$ cat config.mk
export PLATFORM = asap7
export DESIGN_NAME = fifo_wr_ctrl
export DESIGN_NICKNAME = d
export VERILOG_FILES = /design/src/rtl/fifo_pkg.sv /design/src/rtl/fifo_wr_ctrl_gray_counter.sv /design/src/rtl/fifo_wr_ctrl.sv
export SDC_FILE = /design/constraint.sdc
export NUM_CORES = 1
export LEC_CHECK = 0
export BUFFER_PORTS_ARGS = -buffer_cell BUFx2_ASAP7_75t_R
export CAP_MARGIN = 0
export CORE_MARGIN = 1.5
export CORE_UTILIZATION = 53
export CORNER = TC
export DETAILED_ROUTE_END_ITERATION = 10
export PLACE_DENSITY = 0.81
export RECOVER_POWER = 50
export SYNTH_ARGS = -nofsm -noshare
export SYNTH_HDL_FRONTEND = slang
export SYNTH_SLANG_ARGS = --single-unit
$ cat constraint.sdc
# times in ps, capacitances in fF
create_clock -name clk -period 420 [get_ports clk]
set_input_delay 21 -clock clk [delete_from_list [all_inputs] [get_ports clk]]
set_output_delay 21 -clock clk [all_outputs]
set_load 1 [all_outputs]
$ cat src/rtl/fifo_pkg.sv
// Shared definitions for the asynchronous FIFO write and read controllers.
// Gray/binary conversions work on zero-extended pointers up to 32 bits.
package fifo_pkg;

    localparam int DEFAULT_ADDR_WIDTH = 3;
    localparam int PTR_MAX_W          = 32;

    typedef logic [PTR_MAX_W-1:0] ptr_word_t;

    // Zero-extended input keeps the result exact for any narrower width.
    function automatic ptr_word_t bin2gray(input ptr_word_t b);
        return b ^ (b >> 1);
    endfunction

    // Prefix XOR from the MSB down; zero-extended upper bits stay zero.
    function automatic ptr_word_t gray2bin(input ptr_word_t g);
        ptr_word_t b;
        b[PTR_MAX_W-1] = g[PTR_MAX_W-1];
        for (int i = PTR_MAX_W - 2; i >= 0; i--) begin
            b[i] = g[i] ^ b[i+1];
        end
        return b;
    endfunction

endpackage

$ cat src/rtl/fifo_wr_ctrl_gray_counter.sv
// Binary + Gray pointer register pair with increment enable.
// Next values are exported so the owner can compare against them early.
module gray_counter
    import fifo_pkg::*;
#(
    parameter int W = DEFAULT_ADDR_WIDTH + 1
) (
    input  logic         clk,
    input  logic         rst_n,
    input  logic         inc,
    output logic [W-1:0] bin,
    output logic [W-1:0] gray,
    output logic [W-1:0] bin_next,
    output logic [W-1:0] gray_next
);

    // Next pointer: wraps naturally at 2**W.
    always_comb begin
        bin_next  = inc ? bin + 1'b1 : bin;
        gray_next = W'(bin2gray(PTR_MAX_W'(bin_next)));
    end

    // Pointer registers, cleared asynchronously.
    always_ff @(posedge clk or negedge rst_n) begin
        if (!rst_n) begin
            bin  <= '0;
            gray <= '0;
        end else begin
            bin  <= bin_next;
            gray <= gray_next;
        end
    end

endmodule

$ cat src/rtl/fifo_wr_ctrl.sv
// Write-side controller of the asynchronous FIFO (write clock domain).
// Owns the write pointer and derives full / almost-full / level / overflow.
module fifo_wr_ctrl
    import fifo_pkg::*;
#(
    parameter int ADDR_WIDTH   = DEFAULT_ADDR_WIDTH,
    parameter int AFULL_THRESH = 6
) (
    input  logic                  clk,
    input  logic                  rst_n,
    input  logic                  wr_en,
    input  logic                  clr_ovf,
    input  logic [ADDR_WIDTH:0]   rq2_rptr,
    output logic                  mem_we,
    output logic [ADDR_WIDTH-1:0] waddr,
    output logic [ADDR_WIDTH:0]   wptr,
    output logic                  full,
    output logic                  almost_full,
    output logic [ADDR_WIDTH:0]   wr_level,
    output logic                  overflow
);

    localparam int PW = ADDR_WIDTH + 1;
    localparam logic [ADDR_WIDTH:0] AF_LVL = PW'(AFULL_THRESH);

    logic                push;
    logic [ADDR_WIDTH:0] wbin;
    logic [ADDR_WIDTH:0] wbin_next;
    logic [ADDR_WIDTH:0] wgray_next;
    logic [ADDR_WIDTH:0] rbin;
    logic [ADDR_WIDTH:0] full_cmp;
    logic [ADDR_WIDTH:0] level_next;
    logic                full_next;
    logic                afull_next;

    // Accept only against the registered full flag; reset masks the strobe.
    always_comb begin
        push   = wr_en & ~full & rst_n;
        mem_we = push;
        waddr  = wbin[ADDR_WIDTH-1:0];
    end

    gray_counter #(
        .W (PW)
    ) u_wcnt (
        .clk       (clk),
        .rst_n     (rst_n),
        .inc       (push),
        .bin       (wbin),
        .gray      (wptr),
        .bin_next  (wbin_next),
        .gray_next (wgray_next)
    );

    // Full when the next write pointer is one lap ahead of the read pointer.
    always_comb begin
        rbin       = PW'(gray2bin(PTR_MAX_W'(rq2_rptr)));
        full_cmp   = {~rq2_rptr[ADDR_WIDTH:ADDR_WIDTH-1],
                      rq2_rptr[ADDR_WIDTH-2:0]};
        full_next  = (wgray_next == full_cmp);
        level_next = wbin_next - rbin;
        afull_next = (level_next >= AF_LVL);
    end

    // Registered status, folding push and read-pointer motion together.
    always_ff @(posedge clk or negedge rst_n) begin
        if (!rst_n) begin
            full        <= 1'b0;
            almost_full <= 1'b0;
            wr_level    <= '0;
        end else begin
            full        <= full_next;
            almost_full <= afull_next;
            wr_level    <= level_next;
        end
    end

    // Sticky overflow; a fresh overflow beats a simultaneous clear.
    always_ff @(posedge clk or negedge rst_n) begin
        if (!rst_n) begin
            overflow <= 1'b0;
        end else if (wr_en && full) begin
            overflow <= 1'b1;
        end else if (clr_ovf) begin
            overflow <= 1'b0;
        end
    end

endmodule
==> impl_metrics.ini, run 1 <==
[timing]
worst_slew_pin_slew_ps = 75.5
holdWs_ps = 7.60
finalCritPeriodShare_pct = 79.5
period_needed_ps = 334
drv_slew = 0
fmax_mhz = 2990
tns_ps = 0
rsz0062_at_grt = false
clock_skew_ps = 4.04
hold_viol_final = 0
setup_viol = 0
max_slew_margin_pct = 76.4

[worst_setup_path]
worstPathMaxFanout = 7
r2r-start = full$_DFF_PN0_
path_class = reg -> reg
cp-endpoint = almost_full$_DFF_PN0_
r2r_end = almost_full$_DFF_PN0_
cp-start-kind = flop
rr_worst_depth = 9
required_ps = 450
cp-startpoint = full$_DFF_PN0_
rrSetupSlack_ps = 86
arrival_ps = 364
crit_path_end_kind = flop

[finish]
final_cell_area_sq_um = 16.2
register_area_sq_um = 5.31
fin_nets = 136
antenna_cells = 0
multi_input_area_sq_um = 6.08
areaGrowthSynthToFinish_pct = 28.0
post_route_cells_drive_above_1_share_pct = 41.3
final_cells = 160
fillCellCount = 123

[job]
maxCapViolCount = 0

[drt]
ant_nets = 0
post_drt_via_cell_ratio = 5.33
drc = 0
drt-total-wl_um = 208
wl_m2_um = 69
num_vias = 852
wl_m3_um = 105
wire_per_inst_um = 1.30
first_iter_violations = 29
first_pass_iters = 2
m4_length_um = 16

[yosys]
avgSynthCellArea_sq_um = 0.149
postSynthCellCount = 85
ys_async_sr_fraction_pct = 100
ys_seq_elements = 14
yosys_warnings = 1
ys_seq_area_share_pct = 41.8
yosysMostFrequentCell = INVx1
synth.distinct_cells = 31
netlist_top_cells_area = DFFASRHQNx1, XNOR2x2, INVx1
synth_top_cell_area_share_pct = 41.8
synth_common_cells = INVx1, DFFASRHQNx1, XNOR2x2, OR3x1, AO21x1
synth_top_area_cell = DFFASRHQNx1
ys.flop_type = DFFASRHQNx1
syn_area_sq_um = 12.7

[power_and_ir_drop]
power.leakage_nw = 9.88
peakVddDrop_uv = 6430
power_mw = 0.277
p_per_area_mw_per_mm2 = 17100

[clock_tree]
clock_latency_ps = 43
cts_setup_buffers = 0
cts_made_buffers = 3
cts_tree = built
cts.sinks = 14
clockBufferDepth = 2
path_clk_slew_ps = 26
h-tree-depth = 1
root_buffer = BUFx2

[hold_path]
hp-class = in -> reg
whs_path_depth = 3

[place]
dpl_cell_area_sq_um = 15.6
numPlacedInstances = 152
gp_congestion = 0.482
dp_hpwl_um = 178
io_buffers = 22

[floorplan]
fp.coreArea_sq_um = 22.3
die_height_um = 7.89
pin_count = 23
rows = 17
start_util_pct = 56.9
die_w_um = 7.89
die-area_sq_um = 62.3

[global_route]
grt_pass1_vias = 797
grt_pass1_wl_um = 343
grt_overflow = 0
grt_max_degree = 15
grt_usage_pct = 4.43

[run_status]
outcome = finished clean
==> sequential cells by signal, summed over array words and instances, names as in the netlist <==
signal,count
u_wcnt.bin,4
overflow,1
full,1
wr_level,4
u_wcnt.gray,3
almost_full,1
==> worst min path at each step <==
stage                     start                        to
global route        rq2_rptr[1]            full$_DFF_PN0_
CTS                       wr_en      overflow$_DFFE_PN0P_
global placement          rst_n      overflow$_DFFE_PN0P_
floorplan                 rst_n     almost_full$_DFF_PN0_
finish              rq2_rptr[1]            full$_DFF_PN0_
detailed placement        rst_n  u_wcnt.gray[2]$_DFF_PN0_
==> kinds of logic after synthesis <==
group | Yosys count | synth area share, %
compound gates | 9 | 7.70
xor+xnor | 13 | 16.8
buf+inv | 22 | 9.89
fa+ha+maj | 2 | 2.64
flops | 14 | 41.8
simple gates | 24 | 20.8
other cells | 1 | 0.345
==> repair_timing <==
item,4_1_cts,5_1_grt
hold buffers,2,2
setup endpoints to repair,0,0
gates resized for setup,0,0
endpoints found under the hold margin,14,1
==> cell type report <==
class	count	share of cell area, %
multi-input cells	48	37.4
flip-flops and latches	14	32.7
inverters	20	5.92
clock buffers	4	2.42
repair buffers	26	11.7
tie cells	14	3.77
well taps	34	6.10
==> layer usage <==
metal | vias up | global-route usage, % | part of all wire (%)
M1 | 325 | - | -
M2 | 467 | 8.24 | 33
M5 | 0 | 2.94 | 7.7
M7 | - | 0 | 0
M6 | 0 | 0 | 0
M3 | 47 | 9.06 | 50
M4 | 13 | 1.51 | 7.7
==> worst max-delay path, cell delays in order, from the launching register on <==
cell and delay, ps:
DFFASRHQNx1 77, NAND3x2 33, INVx5 14, AO21x1 46, NAND2x2 29, FAx1 23, XNOR2x2 35, XNOR2x1 23
AND2x2 22, OR3x1 16
==> cells in the final DEF (no fill, tap or decap), types with 2 or more instances in the layout <==
master / Yosys / final
AO21x1: 4 / 4
INVx2: 2 / 2
NOR2x1: 2 / 2
AND3x1: 2 / 2
AND2x2: 2 / 2
XNOR2x2: 9 / 9
BUFx2: 0 / 29
TIEHIx1: 1 / 14
OR4x1: 2 / 2
INVx1: 17 / 17
DFFASRHQNx1: 14 / 14
XNOR2x1: 3 / 3
OR3x1: 5 / 5
NAND2x1: 3 / 3
==> metrics by stage <==
stage,worst slack [ps],util [%]
final,86.0,72.8
after global routing,73.6,72.8
after floorplan,107,-
after detailed placement,86.7,69.7
after global placement,94.5,69.7
after CTS,85.6,72.2
==> report_power, final <==
part | internal [mW] | switching, mW | total [mW] | leakage (nW)
clock network | 0.0153 | 0.0125 | 0.0278 | 0.443
registers | 0.0715 | 0.0165 | 0.0880 | 2.47
logic | 0.0853 | 0.0761 | 0.161 | 6.97
total | 0.172 | 0.105 | 0.277 | 9.88
Note: power is estimated with default switching activity, not from simulation.
==> run 2, diff against run 1 <==
==> constraint.sdc (replaced) <==
# times in ps, capacitances in fF
create_clock -name clk -period 310 [get_ports clk]
set_input_delay 15.5 -clock clk [delete_from_list [all_inputs] [get_ports clk]]
set_output_delay 15.5 -clock clk [all_outputs]
set_load 1 [all_outputs]
==> impl_metrics.ini, run 2 (same netlist as run 1, synthesis figures left out) <==
[run_status]
outcome = finished clean

[global_route]
grt_overflow = 0
grt_max_degree = 15
grt_pass1_wl_um = 360
grt_usage_pct = 4.63
grt_pass1_vias = 866

[clock_tree]
cts.sinks = 14
clockBufferDepth = 2
root_buffer = BUFx2
path_clk_slew_ps = 26
clock_latency_ps = 43
cts_made_buffers = 3
h-tree-depth = 1
cts_resized = 0
cts_setup_buffers = 0
cts_tree = built

[drt]
wire_per_inst_um = 1.31
first_iter_violations = 29
ant_nets = 0
num_vias = 852
drt-total-wl_um = 216
post_drt_via_cell_ratio = 5.16
first_pass_iters = 2
drc = 0

[worst_setup_path]
path_class = reg -> reg
r2r_end = almost_full$_DFF_PN0_
crit_path_end_kind = flop
path_common_cell = XNOR2x2
required_ps = 351
slowest_stage = DFFASRHQNx1
rrSetupSlack_ps = 2
arrival_ps = 348
rr_worst_depth = 9
cp-start-kind = flop
crit_chain = NAND3x2, INVx5, XNOR2x2, NOR2x1, FAx1, XNOR2x2, XNOR2x1, AND2x2, OR3x1
cp-startpoint = full$_DFF_PN0_
r2r-start = full$_DFF_PN0_
worstPathMaxFanout = 7
worst_path_largest_cell_delay_ps = 77

[timing]
clock_skew_ps = 3.75
setup_ws_ps = 2.48
max_slew_margin_pct = 80.0
hold_viol_final = 0
drv_slew = 0
rsz0062_at_grt = true
finalCritPeriodShare_pct = 99.2
setup_viol = 0
fmax_mhz = 3250
holdWs_ps = 4.49
period_needed_ps = 308
worst_slew_pin_slew_ps = 63.9

[hold_path]
hp-class = in -> async

[floorplan]
fp.coreArea_sq_um = 22.3
pin_count = 23
rows = 17
die_height_um = 7.89
die_w_um = 7.89
die-area_sq_um = 62.3
start_util_pct = 56.9

[place]
numPlacedInstances = 157
dp_hpwl_um = 189
io_buffers = 22
gp_congestion = 0.489
dpl_worst_slack_ps = 4.64
dpl_cell_area_sq_um = 16.0

[power_and_ir_drop]
power.leakage_nw = 10.5
peakVddDrop_uv = 7910
p_per_area_mw_per_mm2 = 23000

[finish]
top_regs = u_wcnt.bin: 4 flops, wr_level: 4 flops, u_wcnt.gray: 3 flops
fin_nets = 141
fin_util_pct = 74.8
final_cell_mix = BUFx2, INVx1, DFFASRHQNx1, TIEHIx1, XNOR2x2
antenna_cells = 0
areaGrowthSynthToFinish_pct = 31.5
fillCellCount = 116
post_route_cells_drive_above_1_share_pct = 43.5
final_cell_area_sq_um = 16.7
final_common_cell = BUFx2
final_cells = 165

[job]
maxCapViolCount = 0
==> run 2: cell count changes in the layout (fill, tap and decap cells not counted), sizes merged <==
cell  previous run  this run
BUF             30        35
==> run 2: what timing repair did <==
item / CTS / global route
hold buffers: 3 / 1
hold endpoints to repair: 15 / 1
setup endpoints to repair: 0 / 1
==> run 2: critical path, delay by kind of cell (launching register included) <==
family,cells,cell delay (ps)
xor gates and xnor gates,3,96
adders and majority gates,1,24
buffers and inverters,1,14
DFF,1,77
and+or+nand+nor,4,93
==> run 2: cell type report <==
| type | count | area [sq um] | area share, % |
|---|---|---|---|
| clock buffer | 4 | 0.394 | 2.36 |
| inverter | 20 | 0.962 | 5.77 |
| multi-input combinational | 48 | 6.08 | 36.5 |
| sequential | 14 | 5.31 | 31.8 |
| tap | 34 | 0.991 | 5.94 |
| tie | 14 | 0.612 | 3.67 |
| timing repair buffer | 31 | 2.33 | 14.0 |
==> run 2: metal layers <==
layer / up-vias / part of all wire [%] / GRT usage (%) / routed length (um)
M7: - / 0 / 0 / 0
M3: 47 / 53 / 10.2 / 115
M1: 333 / - / - / -
M2: 458 / 29 / 7.85 / 63
M5: 0 / 5.6 / 2.52 / 12
M4: 14 / 11 / 2.00 / 24
M6: 0 / 0 / 0 / 0
==> run 2: report_power, final <==
part / total, mW / switching (mW) / internal (mW) / leakage, nW
Combinational: 0.228 / 0.106 / 0.122 / 7.56
Sequential: 0.118 / 0.0215 / 0.0969 / 2.47
Clock: 0.0377 / 0.0170 / 0.0207 / 0.443
Total: 0.384 / 0.144 / 0.240 / 10.5
==> run 2: how the worst max path moves through the flow <==
stage,end,depth (start not counted)
after global placement,almost_full$_DFF_PN0_,9
after detailed placement,almost_full$_DFF_PN0_,9
final,almost_full$_DFF_PN0_,9
after CTS,almost_full$_DFF_PN0_,9
after global routing,almost_full$_DFF_PN0_,9
after floorplan,almost_full$_DFF_PN0_,9
==> run 2: metrics by stage <==
stage | total power, mW | TNS [ps]
6_report | 0.384 | 0
2_1_floorplan | 0.299 | 0
4_1_cts | 0.386 | 0
3_3_place_gp | 0.343 | 0
5_1_grt | 0.400 | -5.37
3_5_place_dp | 0.347 | 0
